## src/rtl/control_unit_pkg.sv

```systemverilog
// Shared definitions for the control unit: opcode values, FSM state
// encodings, the instruction-class enumeration and the packed control vector.
// Helper functions map an opcode to its class and a class to its final
// execute step.
package control_unit_pkg;

  // Opcodes, IR[31:27]
  localparam logic [4:0] OP_LD   = 5'b00000, OP_LDI  = 5'b00001, OP_ST   = 5'b00010,
                         OP_ADD  = 5'b00011, OP_SUB  = 5'b00100, OP_AND  = 5'b00101,
                         OP_OR   = 5'b00110, OP_ROR  = 5'b00111, OP_ROL  = 5'b01000,
                         OP_SHR  = 5'b01001, OP_SHRA = 5'b01010, OP_SHL  = 5'b01011,
                         OP_ADDI = 5'b01100, OP_ANDI = 5'b01101, OP_ORI  = 5'b01110,
                         OP_DIV  = 5'b01111, OP_MUL  = 5'b10000, OP_NEG  = 5'b10001,
                         OP_NOT  = 5'b10010, OP_BR   = 5'b10011, OP_JR   = 5'b10100,
                         OP_JAL  = 5'b10101, OP_IN   = 5'b10110, OP_OUT  = 5'b10111,
                         OP_MFHI = 5'b11000, OP_MFLO = 5'b11001, OP_NOP  = 5'b11010,
                         OP_HALT = 5'b11011;

  // State encoding; E0..E5 are consecutive so "next E step" is state + 1.
  localparam logic [3:0] S_RST  = 4'd0,
                         S_F0   = 4'd1, S_F1 = 4'd2, S_F2 = 4'd3, S_F3 = 4'd4,
                         S_E0   = 4'd5, S_E1 = 4'd6, S_E2 = 4'd7, S_E3 = 4'd8,
                         S_E4   = 4'd9, S_E5 = 4'd10,
                         S_HALT = 4'd11;

  typedef enum logic [3:0] {
    CLS_ALU3, CLS_IMM, CLS_UNARY, CLS_MULDIV, CLS_LDI, CLS_LD, CLS_ST,
    CLS_BR, CLS_JR, CLS_JAL, CLS_IN, CLS_OUT, CLS_MFHI, CLS_MFLO,
    CLS_NOP, CLS_HALT
  } instr_class_t;

  typedef struct packed {
    logic hi_in, lo_in, pc_in, mdr_in, z_in, y_in, mar_in, ir_in, con_in, outport_in;
    logic hi_out, lo_out, zhi_out, zlo_out, pc_out, mdr_out, inport_out, c_out;
    logic gra, grb, grc, r_in, r_out, ba_out;
    logic read, write, inc_pc;
  } ctrl_t;

  function automatic instr_class_t op_class(input logic [4:0] op);
    case (op)
      OP_ADD, OP_SUB, OP_AND, OP_OR, OP_ROR, OP_ROL,
      OP_SHR, OP_SHRA, OP_SHL:       return CLS_ALU3;
      OP_ADDI, OP_ANDI, OP_ORI:      return CLS_IMM;
      OP_NEG, OP_NOT:                return CLS_UNARY;
      OP_MUL, OP_DIV:                return CLS_MULDIV;
      OP_LDI:                        return CLS_LDI;
      OP_LD:                         return CLS_LD;
      OP_ST:                         return CLS_ST;
      OP_BR:                         return CLS_BR;
      OP_JR:                         return CLS_JR;
      OP_JAL:                        return CLS_JAL;
      OP_IN:                         return CLS_IN;
      OP_OUT:                        return CLS_OUT;
      OP_MFHI:                       return CLS_MFHI;
      OP_MFLO:                       return CLS_MFLO;
      OP_HALT:                       return CLS_HALT;
      default:                       return CLS_NOP;  // nop and unused codes
    endcase
  endfunction

  function automatic logic [3:0] last_e_state(input instr_class_t cls);
    case (cls)
      CLS_ALU3, CLS_IMM, CLS_LDI:    return S_E2;
      CLS_UNARY, CLS_JAL:            return S_E1;
      CLS_MULDIV, CLS_BR:            return S_E3;
      CLS_LD:                        return S_E5;
      CLS_ST:                        return S_E4;
      default:                       return S_E0;
    endcase
  endfunction

endpackage

```

## src/rtl/control_decode.sv

```systemverilog
// Combinational Moore decode of the control-unit state.
// Ports:
//   state  - registered FSM state
//   opcode - IR[31:27]
//   con    - branch condition flag
//   ctrl   - full control-signal vector (all zero in RST, HALT and idle steps)
module control_decode
  import control_unit_pkg::*;
(
  input  logic [3:0] state,
  input  logic [4:0] opcode,
  input  logic       con,
  output ctrl_t      ctrl
);

  instr_class_t cls;
  assign cls = op_class(opcode);

  always_comb begin
    // NOTE: default every output first so no path through the cases can infer a latch.
    ctrl = '0;
    case (state)
      S_F0: begin ctrl.pc_out = 1'b1; ctrl.mar_in = 1'b1; ctrl.inc_pc = 1'b1; end
      S_F1: ctrl.read = 1'b1;
      S_F2: begin ctrl.read = 1'b1; ctrl.mdr_in = 1'b1; end
      S_F3: begin ctrl.mdr_out = 1'b1; ctrl.ir_in = 1'b1; end
      S_E0, S_E1, S_E2, S_E3, S_E4, S_E5: begin
        case (cls)
          CLS_ALU3, CLS_IMM: begin
            case (state)
              S_E0: begin ctrl.grb = 1'b1; ctrl.r_out = 1'b1; ctrl.y_in = 1'b1; end
              S_E1: begin
                // Second operand comes from Rc or from the sign-extended C field.
                if (cls == CLS_ALU3) begin ctrl.grc = 1'b1; ctrl.r_out = 1'b1; end
                else                 ctrl.c_out = 1'b1;
                ctrl.z_in = 1'b1;
              end
              S_E2: begin ctrl.zlo_out = 1'b1; ctrl.gra = 1'b1; ctrl.r_in = 1'b1; end
              default: ;
            endcase
          end
          CLS_UNARY: begin
            case (state)
              S_E0: begin ctrl.grb = 1'b1; ctrl.r_out = 1'b1; ctrl.z_in = 1'b1; end
              S_E1: begin ctrl.zlo_out = 1'b1; ctrl.gra = 1'b1; ctrl.r_in = 1'b1; end
              default: ;
            endcase
          end
          CLS_MULDIV: begin
            case (state)
              S_E0: begin ctrl.gra = 1'b1; ctrl.r_out = 1'b1; ctrl.y_in = 1'b1; end
              S_E1: begin ctrl.grb = 1'b1; ctrl.r_out = 1'b1; ctrl.z_in = 1'b1; end
              S_E2: begin ctrl.zlo_out = 1'b1; ctrl.lo_in = 1'b1; end
              S_E3: begin ctrl.zhi_out = 1'b1; ctrl.hi_in = 1'b1; end
              default: ;
            endcase
          end
          CLS_LDI, CLS_LD, CLS_ST: begin
            // All three form the effective address Rb(or 0) + C in Z first.
            case (state)
              S_E0: begin ctrl.grb = 1'b1; ctrl.ba_out = 1'b1; ctrl.y_in = 1'b1; end
              S_E1: begin ctrl.c_out = 1'b1; ctrl.z_in = 1'b1; end
              S_E2: begin
                ctrl.zlo_out = 1'b1;
                if (cls == CLS_LDI) begin ctrl.gra = 1'b1; ctrl.r_in = 1'b1; end
                else                ctrl.mar_in = 1'b1;
              end
              S_E3: begin
                if (cls == CLS_LD) ctrl.read = 1'b1;
                else begin ctrl.gra = 1'b1; ctrl.r_out = 1'b1; ctrl.mdr_in = 1'b1; end
              end
              S_E4: begin
                if (cls == CLS_LD) begin ctrl.read = 1'b1; ctrl.mdr_in = 1'b1; end
                else               ctrl.write = 1'b1;
              end
              S_E5: begin ctrl.mdr_out = 1'b1; ctrl.gra = 1'b1; ctrl.r_in = 1'b1; end
              default: ;
            endcase
          end
          CLS_BR: begin
            case (state)
              S_E0: begin ctrl.gra = 1'b1; ctrl.r_out = 1'b1; ctrl.con_in = 1'b1; end
              S_E1: begin ctrl.pc_out = 1'b1; ctrl.y_in = 1'b1; end
              S_E2: begin ctrl.c_out = 1'b1; ctrl.z_in = 1'b1; end
              S_E3: begin ctrl.zlo_out = con; ctrl.pc_in = con; end
              default: ;
            endcase
          end
          CLS_JR:
            if (state == S_E0) begin ctrl.gra = 1'b1; ctrl.r_out = 1'b1; ctrl.pc_in = 1'b1; end
          CLS_JAL: begin
            case (state)
              S_E0: begin ctrl.pc_out = 1'b1; ctrl.grb = 1'b1; ctrl.r_in = 1'b1; end
              S_E1: begin ctrl.gra = 1'b1; ctrl.r_out = 1'b1; ctrl.pc_in = 1'b1; end
              default: ;
            endcase
          end
          CLS_IN:
            if (state == S_E0) begin ctrl.inport_out = 1'b1; ctrl.gra = 1'b1; ctrl.r_in = 1'b1; end
          CLS_OUT:
            if (state == S_E0) begin ctrl.gra = 1'b1; ctrl.r_out = 1'b1; ctrl.outport_in = 1'b1; end
          CLS_MFHI:
            if (state == S_E0) begin ctrl.hi_out = 1'b1; ctrl.gra = 1'b1; ctrl.r_in = 1'b1; end
          CLS_MFLO:
            if (state == S_E0) begin ctrl.lo_out = 1'b1; ctrl.gra = 1'b1; ctrl.r_in = 1'b1; end
          default: ;  // nop, halt: idle E0
        endcase
      end
      default: ;  // RST, HALT
    endcase
  end

endmodule

```

## src/rtl/control_unit.sv

```systemverilog
// Hardwired control unit: fetch/execute sequencer for the 32-bit CPU.
// Ports:
//   Clock, clr (async active-low reset), IR (opcode in IR[31:27]), CON, Stop
//   Run            - high in every state except RST and HALT
//   *in / *out     - register load enables and bus source selects
//   Gra..BAout     - register-file selects and control
//   Read/write/IncPC - memory strobes and PC increment
// A Stop request seen at any point during an instruction is held pending and
// acted on at that instruction's last execute step.
module control_unit
  import control_unit_pkg::*;
(
  input  logic        Clock,
  input  logic        clr,
  input  logic [31:0] IR,
  input  logic        CON,
  input  logic        Stop,
  output logic        Run,
  output logic        HIin, LOin, PCin, MDRin, Zin, Yin, MARin, IRin, CONin, OUTPORTin,
  output logic        HIout, LOout, ZHIout, ZLOout, PCout, MDRout, INPORTout, Cout,
  output logic        Gra, Grb, Grc, Rin, Rout, BAout,
  output logic        Read, write, IncPC
);

  logic [3:0]   state, state_next;
  logic         stop_pending;
  instr_class_t cls;
  ctrl_t        ctrl;
  logic         unused_ir_bits;

  assign cls            = op_class(IR[31:27]);
  assign unused_ir_bits = ^IR[26:0];

  always_comb begin
    state_next = S_RST;
    case (state)
      S_RST:  state_next = S_F0;
      S_F0:   state_next = S_F1;
      S_F1:   state_next = S_F2;
      S_F2:   state_next = S_F3;
      S_F3:   state_next = S_E0;
      S_E0, S_E1, S_E2, S_E3, S_E4, S_E5:
        if (state == last_e_state(cls))
          state_next = (cls == CLS_HALT || Stop || stop_pending) ? S_HALT : S_F0;
        else
          state_next = state + 4'd1;
      S_HALT: state_next = S_HALT;
      default: state_next = S_RST;
    endcase
  end

  always_ff @(posedge Clock or negedge clr) begin
    if (!clr) begin
      state        <= S_RST;
      stop_pending <= 1'b0;
    end else begin
      // NOTE: non-blocking assignments keep every register updating from pre-edge values.
      state <= state_next;
      if (state_next == S_F0) stop_pending <= 1'b0;
      else if (Stop)          stop_pending <= 1'b1;
    end
  end

  control_decode u_decode (
    .state  (state),
    .opcode (IR[31:27]),
    .con    (CON),
    .ctrl   (ctrl)
  );

  assign Run = (state != S_RST) && (state != S_HALT);

  assign HIin = ctrl.hi_in;   assign LOin = ctrl.lo_in;     assign PCin = ctrl.pc_in;
  assign MDRin = ctrl.mdr_in; assign Zin = ctrl.z_in;       assign Yin = ctrl.y_in;
  assign MARin = ctrl.mar_in; assign IRin = ctrl.ir_in;     assign CONin = ctrl.con_in;
  assign OUTPORTin = ctrl.outport_in;
  assign HIout = ctrl.hi_out; assign LOout = ctrl.lo_out;   assign ZHIout = ctrl.zhi_out;
  assign ZLOout = ctrl.zlo_out; assign PCout = ctrl.pc_out; assign MDRout = ctrl.mdr_out;
  assign INPORTout = ctrl.inport_out; assign Cout = ctrl.c_out;
  assign Gra = ctrl.gra;      assign Grb = ctrl.grb;        assign Grc = ctrl.grc;
  assign Rin = ctrl.r_in;     assign Rout = ctrl.r_out;     assign BAout = ctrl.ba_out;
  assign Read = ctrl.read;    assign write = ctrl.write;    assign IncPC = ctrl.inc_pc;

endmodule
```

## config.mk

```make
export PLATFORM = ihp-sg13g2
export DESIGN_NAME = control_unit
export DESIGN_NICKNAME = d
export VERILOG_FILES = /design/src/rtl/control_unit_pkg.sv /design/src/rtl/control_decode.sv /design/src/rtl/control_unit.sv
export SDC_FILE = /design/constraint.sdc
export NUM_CORES = 1
export LEC_CHECK = 0
export BUFFER_PORTS_ARGS = -buffer_cell sg13g2_buf_2
export CAP_MARGIN = 20
export CORE_MARGIN = 20
export CORE_UTILIZATION = 50
export CTS_CLUSTER_SIZE = 6
export DETAILED_ROUTE_END_ITERATION = 16
export PLACE_DENSITY = 0.82
export SYNTH_ARGS = -nofsm -noshare
export SYNTH_HDL_FRONTEND = slang
export SYNTH_SLANG_ARGS = --single-unit
```

## constraint.sdc

```tcl
create_clock -name Clock -period 1.9 [get_ports Clock]
set_input_delay 0.38 -clock Clock [delete_from_list [all_inputs] [get_ports Clock]]
set_output_delay 0.38 -clock Clock [all_outputs]
set_load 0.05 [all_outputs]
```

## ihp-sg13g2_excerpts/config.mk

```make
# Excerpt of ihp-sg13g2/config.mk
# A value set with ?= is a default, which the design's own settings replace.
export DONT_USE_CELLS += \
sg13g2_lgcp_1 \
sg13g2_sighold \
sg13g2_slgcp_1 \
sg13g2_dfrbp_2
export CORE_MARGIN ?= 17.5
export PLACE_DENSITY ?= 0.65
export MIN_ROUTING_LAYER    ?= Metal2
export MAX_ROUTING_LAYER    ?= Metal5
```

## ihp-sg13g2_excerpts/tech.lef

```lef
# Excerpt of ihp-sg13g2/lef/sg13g2_tech.lef
LAYER Metal1
  TYPE ROUTING ;
  DIRECTION HORIZONTAL ;
  PITCH 0.42 ;
  WIDTH 0.16 ;
END Metal1
LAYER Metal2
  TYPE ROUTING ;
  DIRECTION VERTICAL ;
  PITCH 0.48 ;
  WIDTH 0.20 ;
END Metal2
LAYER Metal3
  TYPE ROUTING ;
  DIRECTION HORIZONTAL ;
  PITCH 0.42 ;
  WIDTH 0.20 ;
END Metal3
LAYER Metal4
  TYPE ROUTING ;
  DIRECTION VERTICAL ;
  PITCH 0.48 ;
  WIDTH 0.20 ;
END Metal4
LAYER Metal5
  TYPE ROUTING ;
  DIRECTION HORIZONTAL ;
  PITCH 0.42 ;
  WIDTH 0.20 ;
END Metal5
# Excerpt of ihp-sg13g2/lef/sg13g2_stdcell.lef
SITE CoreSite
  CLASS CORE ;
  SIZE 0.48 BY 3.78 ;
END CoreSite
```

## ihp-sg13g2_excerpts/setRC.tcl

```tcl
# Excerpt of ihp-sg13g2/setRC.tcl
# Resistance in kohm and capacitance in pF, per um of wire. Final timing uses extracted values instead.
set_layer_rc -layer Metal2 -resistance 2.53519E-03 -capacitance 1.69121E-04
set_layer_rc -layer Metal3 -resistance 1.54329E-03 -capacitance 1.82832E-04
set_layer_rc -layer Metal4 -resistance 6.31424E-04 -capacitance 1.66454E-04
set_layer_rc -layer Metal5 -resistance 6.84051E-04 -capacitance 8.57431E-05
set_wire_rc -signal -resistance 2.07259E-03 -capacitance 1.73072E-04
set_wire_rc -clock -resistance 2.48603E-03 -capacitance 1.44812E-04
```

## ihp-sg13g2_excerpts/cells.lib

```liberty
/* Parts of the Liberty data used for synthesis and timing (excerpt, values as in the source).
   Cells: for some kinds of gate, the type with the most instances after synthesis of the first run.
   It also covers part of the worst setup path after layout of the first run. Delay tables are given
   for some arcs of that path. Where several tables fit an arc's edges, the slowest sets its delay;
   tables that set no delay on this path are left out. Other cells, attributes and tables are
   omitted. */
/* ihp-sg13g2/lib/sg13g2_stdcell_typ_1p20V_25C.lib */
library (sg13g2_stdcell_typ_1p20V_25C) {
  delay_model : table_lookup;
  capacitive_load_unit (1,pf);
  leakage_power_unit : "1pW";
  time_unit : "1ns";
  voltage_unit : "1V";
  nom_temperature : 25;
  nom_voltage : 1.2;
  operating_conditions (sg13g2_stdcell_typ_1p20V_25C) {
    process : 1;
    temperature : 25;
    voltage : 1.2;
  }
  lu_table_template (TIMING_DELAY_7x7ds1) {
    variable_1 : input_net_transition;
    variable_2 : total_output_net_capacitance;
  }
  cell (sg13g2_a21o_1) {
    area : 12.7008;
    pin (X) {
      direction : "output";
      function : "((A1*A2)+B1)";
      timing () {
        related_pin : "A2";
        timing_sense : positive_unate;
        timing_type : combinational;
        when : "!B1";
        cell_rise (TIMING_DELAY_7x7ds1) {
          index_1 ("0.0186, 0.0966, 0.174, 0.3294, 0.6408, 1.263, 2.5074");
          index_2 ("0.001, 0.0234, 0.039, 0.0648, 0.108, 0.18, 0.3");
          values ( \
            "0.0846909, 0.155278, 0.199183, 0.271057, 0.390935, 0.59023, 0.922085", \
            "0.117911, 0.188922, 0.232824, 0.304773, 0.424575, 0.62442, 0.95584", \
            "0.142171, 0.214277, 0.258252, 0.330322, 0.450171, 0.649512, 0.981379", \
            "0.17877, 0.252846, 0.296815, 0.3688, 0.488619, 0.687889, 1.01985", \
            "0.232075, 0.311295, 0.355585, 0.427341, 0.546953, 0.74658, 1.07855", \
            "0.304253, 0.394796, 0.439326, 0.510855, 0.629981, 0.829792, 1.16153", \
            "0.400099, 0.509819, 0.556676, 0.629451, 0.749362, 0.949057, 1.28164" \
          );
        }
      }
    }
    pin (A1) {
      direction : "input";
      capacitance : 0.00271758;
    }
    pin (A2) {
      direction : "input";
      capacitance : 0.00280734;
    }
    pin (B1) {
      direction : "input";
      capacitance : 0.00263163;
    }
  }
  cell (sg13g2_a21oi_1) {
    area : 9.072;
    cell_leakage_power : 114.477;
    pin (Y) {
      direction : "output";
      function : "!((A1*A2)+B1)";
    }
    pin (A1) {
      direction : "input";
      capacitance : 0.00301392;
    }
    pin (A2) {
      direction : "input";
      capacitance : 0.00304949;
    }
    pin (B1) {
      direction : "input";
      capacitance : 0.00287829;
    }
  }
  cell (sg13g2_nand2_1) {
    area : 7.2576;
    cell_leakage_power : 81.2456;
    pin (Y) {
      direction : "output";
      function : "!(A*B)";
    }
    pin (A) {
      direction : "input";
      capacitance : 0.00288593;
    }
    pin (B) {
      direction : "input";
      capacitance : 0.00297812;
    }
  }
  cell (sg13g2_nand2b_1) {
    area : 9.072;
    pin (Y) {
      direction : "output";
      function : "!(!A_N*B)";
      timing () {
        related_pin : "B";
        timing_sense : negative_unate;
        timing_type : combinational;
        cell_fall (TIMING_DELAY_7x7ds1) {
          index_1 ("0.0186, 0.0966, 0.174, 0.3294, 0.6408, 1.263, 2.5074");
          index_2 ("0.001, 0.0234, 0.039, 0.0648, 0.108, 0.18, 0.3");
          values ( \
            "0.0378554, 0.132506, 0.196462, 0.302053, 0.478916, 0.773413, 1.26427", \
            "0.0611691, 0.167966, 0.232847, 0.338875, 0.515902, 0.81089, 1.30158", \
            "0.0754259, 0.198831, 0.266945, 0.37446, 0.551809, 0.846785, 1.33795", \
            "0.0940075, 0.24977, 0.326231, 0.441276, 0.622631, 0.918241, 1.40941", \
            "0.118875, 0.329258, 0.423382, 0.556032, 0.754215, 1.0608, 1.55492", \
            "0.15409, 0.447406, 0.570418, 0.737968, 0.97323, 1.31611, 1.83709", \
            "0.205912, 0.609021, 0.783527, 1.00924, 1.31097, 1.72908, 2.32408" \
          );
        }
      }
    }
    pin (A_N) {
      direction : "input";
      capacitance : 0.00224218;
    }
    pin (B) {
      direction : "input";
      capacitance : 0.00302537;
    }
  }
  cell (sg13g2_nor2_1) {
    area : 7.2576;
    cell_leakage_power : 82.9235;
    pin (Y) {
      direction : "output";
      function : "!(A+B)";
    }
    pin (A) {
      direction : "input";
      capacitance : 0.00304068;
    }
    pin (B) {
      direction : "input";
      capacitance : 0.00291906;
    }
  }
  cell (sg13g2_o21ai_1) {
    area : 9.072;
    cell_leakage_power : 126.64;
    pin (Y) {
      direction : "output";
      function : "!((A1+A2)*B1)";
    }
    pin (A1) {
      direction : "input";
      capacitance : 0.00337155;
    }
    pin (A2) {
      direction : "input";
      capacitance : 0.0033406;
    }
    pin (B1) {
      direction : "input";
      capacitance : 0.00320963;
    }
  }
}
```

# After elaboration in Yosys (flattened, before gate mapping)
# Memories as Yosys holds them, arrays and structs flattened.
# Index checks and enable logic that the tools add are counted.
[totals]
output_inout_bits = 28
in_bits = 36
word_cells = 116
n_memories = 3
mem_bits_ro = 320
ff_bits = 5
[classes]
n_reduce_logical = 19
muxes = 63
add_sub_neg = 1
n_eq_ne = 28
[memory_table]
columns = ["memory", "words", "width", "rd", "rd_clocked_by_memory_dff", "wr", "line_no", "rtl"]
rows = [
  ["(no name shown)", 32, 4, 1, 0, 0, "control_unit_pkg.sv:40", "case (op)"],
  ["(no name shown)", 32, 4, 1, 0, 0, "control_unit_pkg.sv:40", ""],
  ["(no name shown)", 16, 4, 1, 0, 0, "control_unit_pkg.sv:62", "case (cls)"],
]
[ops]
columns = ["cell", "count"]
rows = [
  ["4-bit == test, second input constant", 11],
  ["1-bit 2-to-1 mux", 34],
  ["4-bit by 3-bit == test with 1-bit output, second input constant", 8],
  ["4-bit case mux with 7 select lines", 1],
  ["1-bit case mux with 2 select lines", 11],
  ["4-bit by 2-bit == test with 1-bit output, second input constant", 4],
  ["1-bit case mux with 3 select lines", 5],
  ["7-bit OR reduction", 2],
  ["4-bit by 1-bit == test with 1-bit output, second input constant", 3],
  ["4-bit 2-to-1 mux", 3],
  ["6-bit OR reduction", 2],
  ["2-bit OR reduction", 5],
  ["4-bit zero test", 2],
  ["8-bit 2-to-1 mux", 1],
  ["1-bit case mux with 4 select lines", 2],
  ["4-bit OR reduction", 2],
  ["3-bit 2-to-1 mux", 2],
  ["6-bit 2-to-1 mux", 1],
  ["1-bit case mux with 5 select lines", 1],
  ["4-bit by 1-bit adder with 4-bit output, second input constant", 1],
  ["4-bit == test", 1],
  ["2-bit 2-to-1 mux", 2],
  ["4-bit inequality test, second input constant", 1],
  ["4-bit nonzero test", 1],
  ["other kinds (4)", 5],
]

# Longest topological paths before layout
# Gate-level depths: netlist of the first run.
# An unclocked memory read counts as a cell.
[depth]
ltp_word = 9
ltp_mapped = 10
depth_no_buf = 7

# Modules after synthesis
# A second synthesis of the first run with hierarchy kept.
[hier_totals]
hier_cells = 198
area_unflattened_um2 = 2164.5
[modules_own_cells]
columns = ["module", "area_per_inst_um2", "cells_each", "n_inst", "seq_area_each_um2"]
rows = [
  ["control_decode", 1197.5, 122, 1, 0.0],
  ["control_unit", 967.0, 76, 1, 244.9],
]

# Worst setup path before layout of the first run
# No wires, ideal clock.
[synth_path]
kind = "input port to output port"
start = "input IR[27]"
end = "output ZHIout"
setup_slack_ps = -350
stages = 10
n_path_buf = 3
arrival_time_ps = 1870
required_ps = 1520
path_cell_list = "buf_16 > or2_1 > buf_2 > o21ai_1 > nand2b_1 > o21ai_1 > a21o_1 > nand2_1 > nor3_1 > buf_1"
[synth_via]
elab_chain_len = 4
[synth_lines]
columns = ["element", "line_no", "rtl"]
rows = [
  ["start: declaration", "control_unit.sv:15", "input logic [31:0] IR,"],
  ["memory 32 x 4 bit", "-", ""],
  ["4-bit by 2-bit == test with 1-bit output", "control_decode.sv:28", "case (cls)"],
  ["1-bit 2-to-1 mux", "control_decode.sv:28", ""],
  ["6-bit 2-to-1 mux", "control_decode.sv:22", "case (state)"],
  ["end: declaration", "control_unit.sv:20", "output logic HIout, LOout, ZHIout, ZLOout, PCout, MDRout, INPORTout, Cout,"],
]
# Every way passes these cells.

# Worst setup path in the final report of the first run
# Ends and elaborated chain as after synthesis.

# Cells and area after synthesis of the first run, for the excerpt's cell types
[synth_cell_usage]
columns = ["cell", "count", "total_area_um2"]
rows = [
  ["nand2_1", 24, 174.2],
  ["nor2_1", 24, 174.2],
  ["o21ai_1", 23, 208.7],
  ["a21oi_1", 15, 136.1],
  ["nand2b_1", 9, 81.6],
  ["a21o_1", 5, 63.5],
  ["types not in the excerpt (26)", 98, 1273.4],
  ["all cells", 198, 2111.7],
]

# Cell delays on the worst setup path of the routed design of the first run
# Extracted parasitics: loads include the wires, and delays are computed at the effective capacitance, not at the whole load.
[layout_path_start]
kind = "input port to output port"
input_arrival_ns = 0.3800
[layout_path_arcs]
columns = ["cell", "arc", "edge_in_out", "input_wire_delay_ns", "input_transition_ns", "load_cap_pF", "arc_delay_ns"]
rows = [
  ["buf_2", "A -> X", "rise -> rise", 0.0000, 0.0001, 0.0394, 0.1054],
  ["nand2_2", "A -> Y", "rise -> fall", 0.0004, 0.0888, 0.0438, 0.1574],
  ["o21ai_1", "B1 -> Y", "fall -> rise", 0.0004, 0.1478, 0.0050, 0.0786],
  ["nand2b_1", "B -> Y", "rise -> fall", 0.0000, 0.0869, 0.0062, 0.0828],
  ["o21ai_1", "B1 -> Y", "fall -> rise", 0.0000, 0.0544, 0.0043, 0.0500],
  ["a21o_1", "A2 -> X", "rise -> rise", 0.0000, 0.0962, 0.0190, 0.1747],
  ["nand2_2", "A -> Y", "rise -> fall", 0.0002, 0.0902, 0.0153, 0.0842],
  ["nor3_2", "B -> Y", "fall -> rise", 0.0003, 0.0661, 0.0077, 0.1101],
  ["buf_2", "A -> X", "rise -> rise", 0.0001, 0.1025, 0.0538, 0.1761],
]
[layout_path_end]
arrival_time_ns = 1.4015
required_ns = 1.5200
setup_slack_ns = 0.1185

==> results of run 1 <==
-- flip-flops by register name, indices dropped and copies added, names as in the netlist --
| register | cells |
|---|---|
| state | 4 |
| stop_pending | 1 |
-- what timing repair did --
item | in CTS | in global routing
gates resized for setup | 0 | 2
setup buffers | 0 | 2
setup endpoints to repair | 0 | 5
hold endpoints to repair | 0 | 0
-- report_power, final --
group,internal [mW],switching [mW]
Clock,0.0326,0.0291
Sequential,0.208,0.0357
Combinational,0.249,0.502
-- metrics by stage --
step | worst slack, ns | total power, mW | util, % | cell area [um^2]
finish | 0.118 | 1.06 | 62.6 | 2450
global placement | 0.0962 | 0.970 | 61.3 | 2400
floorplan | -0.0254 | 0.792 | - | 2140
CTS | 0.0771 | 1.04 | 62.1 | 2430
detailed placement | 0.0705 | 0.977 | 61.3 | 2400
global route | 0.0162 | 1.13 | 62.6 | 2450
-- cells by family after synthesis --
family / Yosys count / share of synthesized area [%]
AND/OR/NAND/NOR: 114 / 47.8
XOR/XNOR: 5 / 3.44
buffers and inverters: 21 / 11.7
multiplexers: 3 / 2.58
AO/OA/AOI/OAI: 50 / 22.9
flip-flops: 5 / 11.6
-- synth_stat cells, types with 6 or more instances --
cell type	number
nand2_1	24
inv_1	7
a22oi_1	7
buf_1	6
o21ai_1	23
nor3_1	14
a21oi_1	15
nand3_1	11
nand2b_1	9
nor2_1	24
-- worst reg2reg max path, stage delays in order (launching register included) --
cell and delay (ns):
dfrbpq_1 0.26, nor2b_1 0.23, mux2_1 0.17, nand3b_1 0.22, a21o_1 0.17, a22oi_1 0.08
-- cell usage in the layout (no fill, tap or decap), drive strengths merged, types with 5 or more instances in the layout --
cell type,n
a21oi,15
nor3,15
inv,8
or2,5
nor2,25
o21ai,23
a22oi,7
dfrbpq,5
buf,63
nand4,5
nand2b,9
nand2,25
a21o,5
nor2b,5
nand3,11
-- per-layer routing --
metal   GRT usage (%)  routed length [um]  share of wire, %
Metal2           17.0                2520                46
Metal4          0.135                 273               5.0
Metal3           10.9                2650                49
Metal5              0                   0                 0
-- layout make-up --
class,count,area (um^2),area share (%)
sequential,5,245,9.98
clock buffer,3,27.2,1.11
timing repair buffer,60,501,20.4
multi-input combinational,172,1640,66.7
inverter,7,38.1,1.55
clock inverter,1,5.44,0.222
-- worst max path at each step --
stage,depth (start not counted),from,endpoint
5_1_grt,6,state[2]$_DFF_PN0_,Zin
3_3_place_gp,9,IR[28],state[0]$_DFF_PN0_
4_1_cts,7,state[2]$_DFF_PN0_,Rout
2_1_floorplan,10,IR[27],ZHIout
6_report,9,IR[27],ZHIout
3_5_place_dp,9,IR[28],state[0]$_DFF_PN0_
==> reports/results.md, run 1 <==
Global routing
- **largest net degree at the start of global routing** 9
- **all-layer global routing usage** 6.80%
- **vias in the first global route** 1524
- **wire length of the first global-routing pass** 8710 um
- **Overflow after GRT** 0
- **initial antenna violation count** 0

Layout
- **Nets** 285
- **Area growth syn-to-layout** 16.2%
- **filler-free cell count of the finished design** 248
- **number of fill cells in the layout** 232
- **ant diodes** 0
- **fraction of final layout cells sized beyond drive strength 1** 19.0%

Worst setup path
- **Critical Path Sink Type** output pin
- **worst endpoint data arrival time** 1.40 ns
- **critical-path maximum fanout** 8
- **r2r endpoint** state[0]$_DFF_PN0_
- **largest stage delay on the critical path** 0.18 ns
- **R2R Path Start** state[2]$_DFF_PN0_
- **buffer and inverter count on the worst path** 2
- **sequence of cells on the critical path** buf_2 -> nand2_2 -> o21ai_1 -> nand2b_1 -> o21ai_1 -> a21o_1 -> nand2_2 -> nor3_2 -> buf_2
- **startpoint-to-endpoint class of the critical path** input port to output pin
- **minimum setup slack among reg-to-reg paths** 0.64 ns
- **Required @ worst endpoint** 1.52 ns
- **cell family contributing the most delay on the critical path** simple AND/OR/NAND/NOR gates
- **startpoint type of the worst setup path** input port
- **CP max stage cell** buf_2
- **Register-to-Register Path Depth** 5

Die
- **starting density of the core** 53.9%
- **row count** 16
- **die outline height** 105 um
- **Die Width** 105 um
- **Die ar.** 11000 um^2
- **Core Region** 3920 um^2
- **number of primary I/O pins** 64
- **tap cell instance count** 0

STA
- **worst-margin pin slew** 0.250 ns
- **number of failing hold endpoints at the final stage** 0
- **Final setup viols** 0
- **top achievable clock speed** 561 MHz
- **part of the cycle the worst path needs** 93.8%
- **final worst clock skew** 0.00939 ns
- **RSZ-0062 raised after global routing** no
- **clock period minus worst slack** 1.78 ns
- **pins over their fanout limit** 0
- **Max Transition Viols Final** 0
- **final-layout setup total negative slack** 0 ns
- **worst hold-check slack** 0.338 ns
- **max_slew headroom** 90.0%

Clocking
- **cts-stage hold buffer count** 0
- **number of buffers added by the clock tree synthesis step** 3
- **CTS max path bufs** 2
- **clock sink total** 5
- **CTS tree** done
- **# H-tree levels** 1
- **Clock Pin Slew Worst Setup and Hold Paths** 0.04 ns
- **root buf cell** buf_2
- **worst skew pair latency** 0.15 ns

Routing
- **Avg Vias per Cell** 6.43
- **DRC viols** 0
- **drt pass-1 iters** 4
- **overall via count from detail_route** 1594
- **wire per inst** 22.0 um
- **number of DRC violations after detailed-routing iteration 0** 118
- **final WL** 5440 um
- **Routed Antenna Nets** 0

Yosys
- **sequential fraction of the synthesis area** 11.6%
- **Synth top area share** 11.6%
- **syn_nets** 234
- **post-synthesis cell area** 2110 um^2
- **leading post-synthesis cells by cell area** dfrbpq_1, o21ai_1, nand2_1
- **Synth area leader** dfrbpq_1
- **unique cell type count in the Yosys netlist** 32
- **count of mapped cells out of synthesis** 198
- **Post-Synthesis Mean Instance Area** 10.7 um^2
- **predominant post-synthesis flop cell** dfrbpq_1
- **Seq cells post-synth** 5
- **number of warnings printed during yosys synthesis** 1

Place
- **detailed-placement wirelength estimate** 4490 um
- **Final Wtd Congestion** 0.492
- **Cells after DPL** 242
- **I/O Buffers** 36

Pwr
- **peak supply drop** 0.00374 V
- **Pwr per Cell Area** 430 nW/um^2
- **Static Leak** 102 nW

Hold path
- **Hold Path Cell Cnt** 2
- **WHS Endpoint** stop_pending$_DFFE_PN0P_
- **launch instance of the worst min-delay path** stop_pending$_DFFE_PN0P_
- **worst hold-check path type** flip-flop to flip-flop

Job
- **number of maximum-capacitance violations** 0

Status
- **outcome** completed

No activity file was read; power rests on OpenSTA's default activity.
==> run 2, diff against run 1 <==
Settings changed: CORE_UTILIZATION 50 to 36, PLACE_DENSITY 0.82 to default.
Clock period 1.9 ns to 1.7 ns, I/O delays scaled along.
==> reports/results.md, run 2 (synthesis results as in run 1) <==
Status
- **outcome** completed

Die
- **Die ar.** 13600 um^2, +23%
- **tap cell instance count** 0, unchanged
- **starting density of the core** 38.5%, -15 points
- **die outline height** 117 um, +11%
- **row count** 19, +3
- **Die Width** 117 um, +11%
- **Core Region** 5480 um^2, +40%
- **number of primary I/O pins** 64, unchanged

Pwr
- **Pwr per Cell Area** 463 nW/um^2, +7.7%
- **share of power burned in the clock network** 7.8%, +2.0 points
- **portion of total power attributed to sequential cells** 21.1%, -2.0 points
- **total power after layout** 1.27 mW, +21%
- **switching power summed over all nets** 657 uW, +16%
- **sw frac** 51.6%, -2.0 points
- **Static Leak** 181 nW, +78%
- **peak supply drop** 0.00307 V, -18%
- **share of total power in combinational logic** 71.1%, about the same
- **internal power consumption** 615 uW, +26%

Global routing
- **wire length of the first global-routing pass** 9410 um, +8.0%
- **initial antenna violation count** 0, unchanged
- **largest net degree at the start of global routing** 9, unchanged
- **all-layer global routing usage** 5.94%, -0.86 points
- **vias in the first global route** 1590, +4.3%
- **Overflow after GRT** 0, unchanged

Routing
- **wire length on Metal4** 93 um, -66%
- **final WL** 5870 um, +7.8%
- **Avg Vias per Cell** 5.85, -9.0%
- **drt pass-1 iters** 4, unchanged
- **DRC viols** 0, unchanged
- **overall via count from detail_route** 1603, +0.56%
- **wire per inst** 21.4 um, -2.5%
- **routed length on Metal3** 2940 um, +11%
- **total routed wire length on the Metal2 layer** 2840 um, +12%
- **number of DRC violations after detailed-routing iteration 0** 56, -53%
- **Routed Antenna Nets** 0, unchanged

Hold path
- **launch instance of the worst min-delay path** stop_pending$_DFFE_PN0P_
- **WHS Endpoint** stop_pending$_DFFE_PN0P_
- **worst hold-check path type** flip-flop to flip-flop
- **Hold Path Cell Cnt** 2, unchanged

Layout
- **fraction of final layout cells sized beyond drive strength 1** 21.2%, +2.2 points
- **Top Registers** state x4, stop_pending x1
- **number of flip-flops under the largest register name** 4, unchanged
- **ant diodes** 0, unchanged
- **Biggest register** state
- **most used cells in the layout excluding fill and tap cells** buf_1, buf_2, o21ai_1, nand2_1, nor2_1
- **Area growth syn-to-layout** 30.1%
- **Nets** 311, +9.1%
- **leading cell type in the layout, fill and taps excluded** buf_1

STA
- **part of the cycle the worst path needs** 96.1%
- **RSZ-0062 raised after global routing** yes
- **Final setup viols** 0, unchanged
- **pins over their fanout limit** 0, unchanged
- **worst-margin pin slew** 0.235 ns, -0.0144 ns
- **Max Transition Viols Final** 0, unchanged
- **setup ws final** 0.0669 ns, -0.0516 ns
- **max_slew headroom** 90.6%, +0.58 points
- **clock period minus worst slack** 1.63 ns
- **final worst clock skew** 0.000571 ns, -0.00882 ns
- **number of failing hold endpoints at the final stage** 0, unchanged
- **top achievable clock speed** 612 MHz

Clocking
- **root buf cell** buf_4
- **worst skew pair latency** 0.16 ns, about the same
- **CTS tree** done
- **CTS max path bufs** 2, unchanged
- **Clock Pin Slew Worst Setup and Hold Paths** 0.03 ns, about the same
- **cts-stage hold buffer count** 0, unchanged
- **clock sink total** 5, unchanged
- **number of buffers added by the clock tree synthesis step** 3, unchanged
- **# H-tree levels** 1, unchanged

Worst setup path
- **Critical Path Sink Type** output pin
- **Required @ worst endpoint** 1.36 ns, -0.16 ns
- **Register-to-Register Path Depth** 8, +3
- **worst endpoint data arrival time** 1.29 ns, -0.11 ns
- **critical-path maximum fanout** 6, -2
- **startpoint-to-endpoint class of the critical path** input port to output pin
- **R2R Path Start** state[2]$_DFF_PN0_
- **r2r endpoint** state[1]$_DFF_PN0_
- **startpoint type of the worst setup path** input port
- **minimum setup slack among reg-to-reg paths** 0.45 ns, -0.19 ns

Place
- **post-placement worst setup slack** 0.0484 ns, -0.0221 ns
- **I/O Buffers** 36, unchanged
- **Final Wtd Congestion** 0.504, +2.4%
- **detailed-placement wirelength estimate** 4950 um, +10%

Job
- **number of maximum-capacitance violations** 0, unchanged

[run 2: cell types whose count changed in the layout (fill, tap and decap cells not counted), moves of 2 or more]
cell,change
buf_1,+21
buf_2,-4
buf_4,+7
buf_8,+2
[run 2: power by group through the flow]
| stage | Sequential, mW | Clock (mW) | Combinational (mW) |
|---|---|---|---|
| floorplan | 0.252 | 0 | 0.635 |
| global placement | 0.265 | 0 | 0.879 |
| detailed placement | 0.264 | 0 | 0.883 |
| CTS | 0.263 | 0.103 | 0.889 |
| global route | 0.272 | 0.111 | 0.984 |
| finish | 0.269 | 0.0993 | 0.905 |
[run 2: through the flow]
step	std cells	setup TNS, ns	cell area (um^2)	utilization [%]	hold WS (ns)
floorplan	198	-0.145	2150	-	0.286
global placement	269	0	2650	48.3	0.315
detailed placement	269	0	2650	48.3	0.314
CTS	273	0	2710	49.4	0.326
global route	274	-0.0415	2750	50.1	0.347
finish	274	0	2750	50.1	0.322
[run 2: layout make-up]
type / count / area (um^2)
clock inverters: 1 / 5.44
repair buffers: 86 / 749
flip-flops and latches: 5 / 247
multi-input cells: 172 / 1660
inverters: 7 / 39.9
clock buffers: 3 / 43.5
fillers: 366 / 2730
[run 2: per-layer routing]
metal	track usage [%]	vias up	part of all wire, %
Metal4	0	0	1.6
Metal2	13.7	727	48
Metal3	10.4	26	50
Metal5	0	-	0
Metal1	-	850	-
[run 2: worst max-delay path, stage by stage]
cell     delay [ns]
buf_2          0.10
buf_4          0.10
nor2_1         0.18
a21oi_1        0.11
o21ai_1        0.06
a22oi_1        0.08
or2_1          0.11
nand4_1        0.05
buf_2          0.15
[run 2: worst max path at each step]
stage	start	endpoint	slack (ns)	cells past startpoint
3_3_place_gp	IR[27]	HIin	0.07	9
6_report	IR[27]	Rout	0.07	9
3_5_place_dp	IR[27]	HIin	0.05	9
5_1_grt	IR[27]	HIin	-0.01	9
4_1_cts	state[0]$_DFF_PN0_	Rin	0.01	8
2_1_floorplan	IR[27]	ZHIout	-0.15	10
[run 2: repair_timing]
action | 4_1_cts | 5_1_grt
resized for setup | 1 | 10
setup buffers | 0 | 1
cloned | 0 | 0
pin swaps | 0 | 1
endpoints found under the setup margin | 2 | 15
==> run 3, diff against run 2 <==
Settings changed: SETUP_SLACK_MARGIN from default to 0.5.
==> reports/results.md, run 3 (synthesis results as in run 1) <==
Status
- **outcome** complete, but fails checks
- **violations in the final reports** negative setup slack

Global routing
- **largest net degree at the start of global routing** 9, unchanged
- **all-layer global routing usage** 8.25%, +2.3 points
- **vias in the first global route** 1945, +22%
- **wire length of the first global-routing pass** 13000 um, +38%
- **Overflow after GRT** 0, unchanged
- **initial antenna violation count** 0, unchanged

Hold path
- **worst hold-check path type** flip-flop to flip-flop
- **launch instance of the worst min-delay path** stop_pending$_DFFE_PN0P_

Routing
- **final WL** 10600 um, +80%
- **DRC viols** 0, unchanged
- **wire per inst** 30.1 um, +41%
- **overall via count from detail_route** 2379, +48%
- **Avg Vias per Cell** 6.80, +16%
- **number of DRC violations after detailed-routing iteration 0** 286, +410%
- **drt pass-1 iters** 4, unchanged
- **Routed Antenna Nets** 0, unchanged

Die
- **die outline height** 117 um, unchanged
- **number of primary I/O pins** 64, unchanged
- **Die ar.** 13600 um^2, unchanged
- **row count** 19, unchanged
- **tap cell instance count** 0, unchanged
- **starting density of the core** 38.5%, unchanged
- **Core Region** 5480 um^2, unchanged
- **Die Width** 117 um, unchanged

Place
- **detailed-placement wirelength estimate** 4810 um, -2.9%
- **post-placement worst setup slack** 0.00516 ns, -0.0432 ns
- **Final Wtd Congestion** 0.500, -0.73%
- **I/O Buffers** 36, unchanged

Worst setup path
- **Required @ worst endpoint** 1.36 ns, about the same
- **sequence of cells on the critical path** buf_16 -> buf_1 -> buf_2 -> and2_1 -> a21oi_1 -> o21ai_1 -> a22oi_1 -> or2_1 -> nand4_1 -> buf_4
- **startpoint-to-endpoint class of the critical path** input port to output pin
- **Critical Path Sink Type** output pin
- **start point of the critical path** IR[28]
- **largest stage delay on the critical path** 0.15 ns, -0.03 ns
- **R2R Path Start** state[2]$_DFF_PN0_
- **CP max stage cell** nand4_1
- **critical-path maximum fanout** 4, -2
- **worst endpoint data arrival time** 1.42 ns, +0.13 ns
- **startpoint type of the worst setup path** input port

STA
- **setup ws final** -0.0597 ns, -0.127 ns
- **clock period minus worst slack** 1.76 ns, +0.127 ns
- **RSZ-0062 raised after global routing** yes
- **pins over their fanout limit** 0, unchanged
- **part of the cycle the worst path needs** 104%, +7.4 points
- **number of failing hold endpoints at the final stage** 0, unchanged
- **worst-margin pin slew** 0.260 ns, +0.0242 ns
- **max_slew headroom** 89.6%, -0.97 points
- **final-layout setup total negative slack** -0.151 ns, -0.151 ns
- **final worst clock skew** 0.000111 ns, -0.000459 ns
- **Final setup viols** 5, +5
- **top achievable clock speed** 568 MHz, -7.2%
- **Max Transition Viols Final** 0, unchanged

Clocking
- **number of buffers added by the clock tree synthesis step** 3, unchanged
- **CTS tree** done
- **clock sink total** 5, unchanged
- **CTS max path bufs** 2, unchanged
- **root buf cell** buf_4
- **worst skew pair latency** 0.16 ns, about the same
- **Clock Pin Slew Worst Setup and Hold Paths** 0.03 ns, about the same
- **# H-tree levels** 1, unchanged
- **cts-stage hold buffer count** 0, unchanged

Layout
- **fraction of final layout cells sized beyond drive strength 1** 45.4%, +24 points
- **Area growth syn-to-layout** 115%
- **Nets** 387, +24%
- **Biggest register** state
- **multi-input combinational cell area** 1910 um^2, +15%
- **leading cell type in the layout, fill and taps excluded** buf_1
- **most used cells in the layout excluding fill and tap cells** buf_1, buf_8, buf_2, o21ai_1, nor2_2
- **footprint of the flip-flops and latches** 252 um^2, +2.2%
- **number of flip-flops under the largest register name** 4, unchanged
- **ant diodes** 0, unchanged
- **Top Registers** state x4, stop_pending x1
- **Final Util** 82.9%, +33 points
- **number of fill cells in the layout** 178, -51%

Pwr
- **total power after layout** 2.19 mW, +72%
- **Pwr per Cell Area** 482 nW/um^2, +3.9%
- **Static Leak** 125 nW, -31%
- **peak supply drop** 0.00258 V, -16%

Job
- **number of maximum-capacitance violations** 0, unchanged

run 3: cell count changes in the layout (fill, tap and decap cells not counted), moves of 9 or more:
cell and change:
buf_1 +33, buf_16 +9, buf_8 +37, nand2_1 -10
nand2_2 +10, nor2_1 -16, nor2_2 +16, nor3_1 -11
nor3_2 +11
run 3: power by group:
part | total (mW) | switching (mW) | internal (mW)
Sequential | 0.286 | 0.0455 | 0.240
Combinational | 1.80 | 0.900 | 0.903
Clock | 0.0986 | 0.0326 | 0.0660
Total | 2.19 | 0.978 | 1.21
run 3: path summary, 6_finish.rpt:
check / endpoint / slack, ns / cells after the start
setup / recovery: Rout / -0.06 / 10
hold / removal: stop_pending$_DFFE_PN0P_ / 0.32 / 2
setup reg to reg: state[0]$_DFF_PN0_ / 0.36 / 9
hold reg to reg: stop_pending$_DFFE_PN0P_ / 0.32 / 2
max in group asynchronous: state[1]$_DFF_PN0_ / 1.29 / 1
min in group asynchronous: state[3]$_DFF_PN0_ / 0.39 / 1
run 3: worst max-delay path, delay by kind of cell:
family,cells,cell delay (ns)
buffers and inverters,4,0.38
AOI/OAI and AO/OA,3,0.30
and+or+nand+nor,3,0.40
run 3: final cells by class:
cell class / count / area share (%)
Clock inverter: 1 / 0.120
Clock buffer: 3 / 0.959
Sequential cell: 5 / 5.55
Multi-Input combinational cell: 172 / 41.9
Timing Repair Buffer: 162 / 50.0
Inverter: 7 / 1.44
run 3: what timing repair did:
action	in CTS	in global routing
pin swaps	47	42
resized for setup	124	48
setup endpoints to repair	32	32
setup buffers	56	30
run 3: metal layers:
metal	share of wire (%)	wire (um)	vias to the layer above	GRT usage, %
Metal1	-	-	1006	-
Metal2	45	4770	1097	22.5
Metal3	39	4120	266	11.7
Metal4	15	1630	10	0.311
Metal5	0.25	26	-	0
run 3: through the flow:
| stage | hold slack (ns) | area, um^2 | instances |
|---|---|---|---|
| after floorplan | 0.286 | 2320 | 198 |
| after global placement | 0.313 | 2660 | 260 |
| after detailed placement | 0.322 | 2660 | 260 |
| after CTS | 0.333 | 3990 | 320 |
| after global routing | 0.343 | 4540 | 350 |
| final | 0.322 | 4540 | 350 |
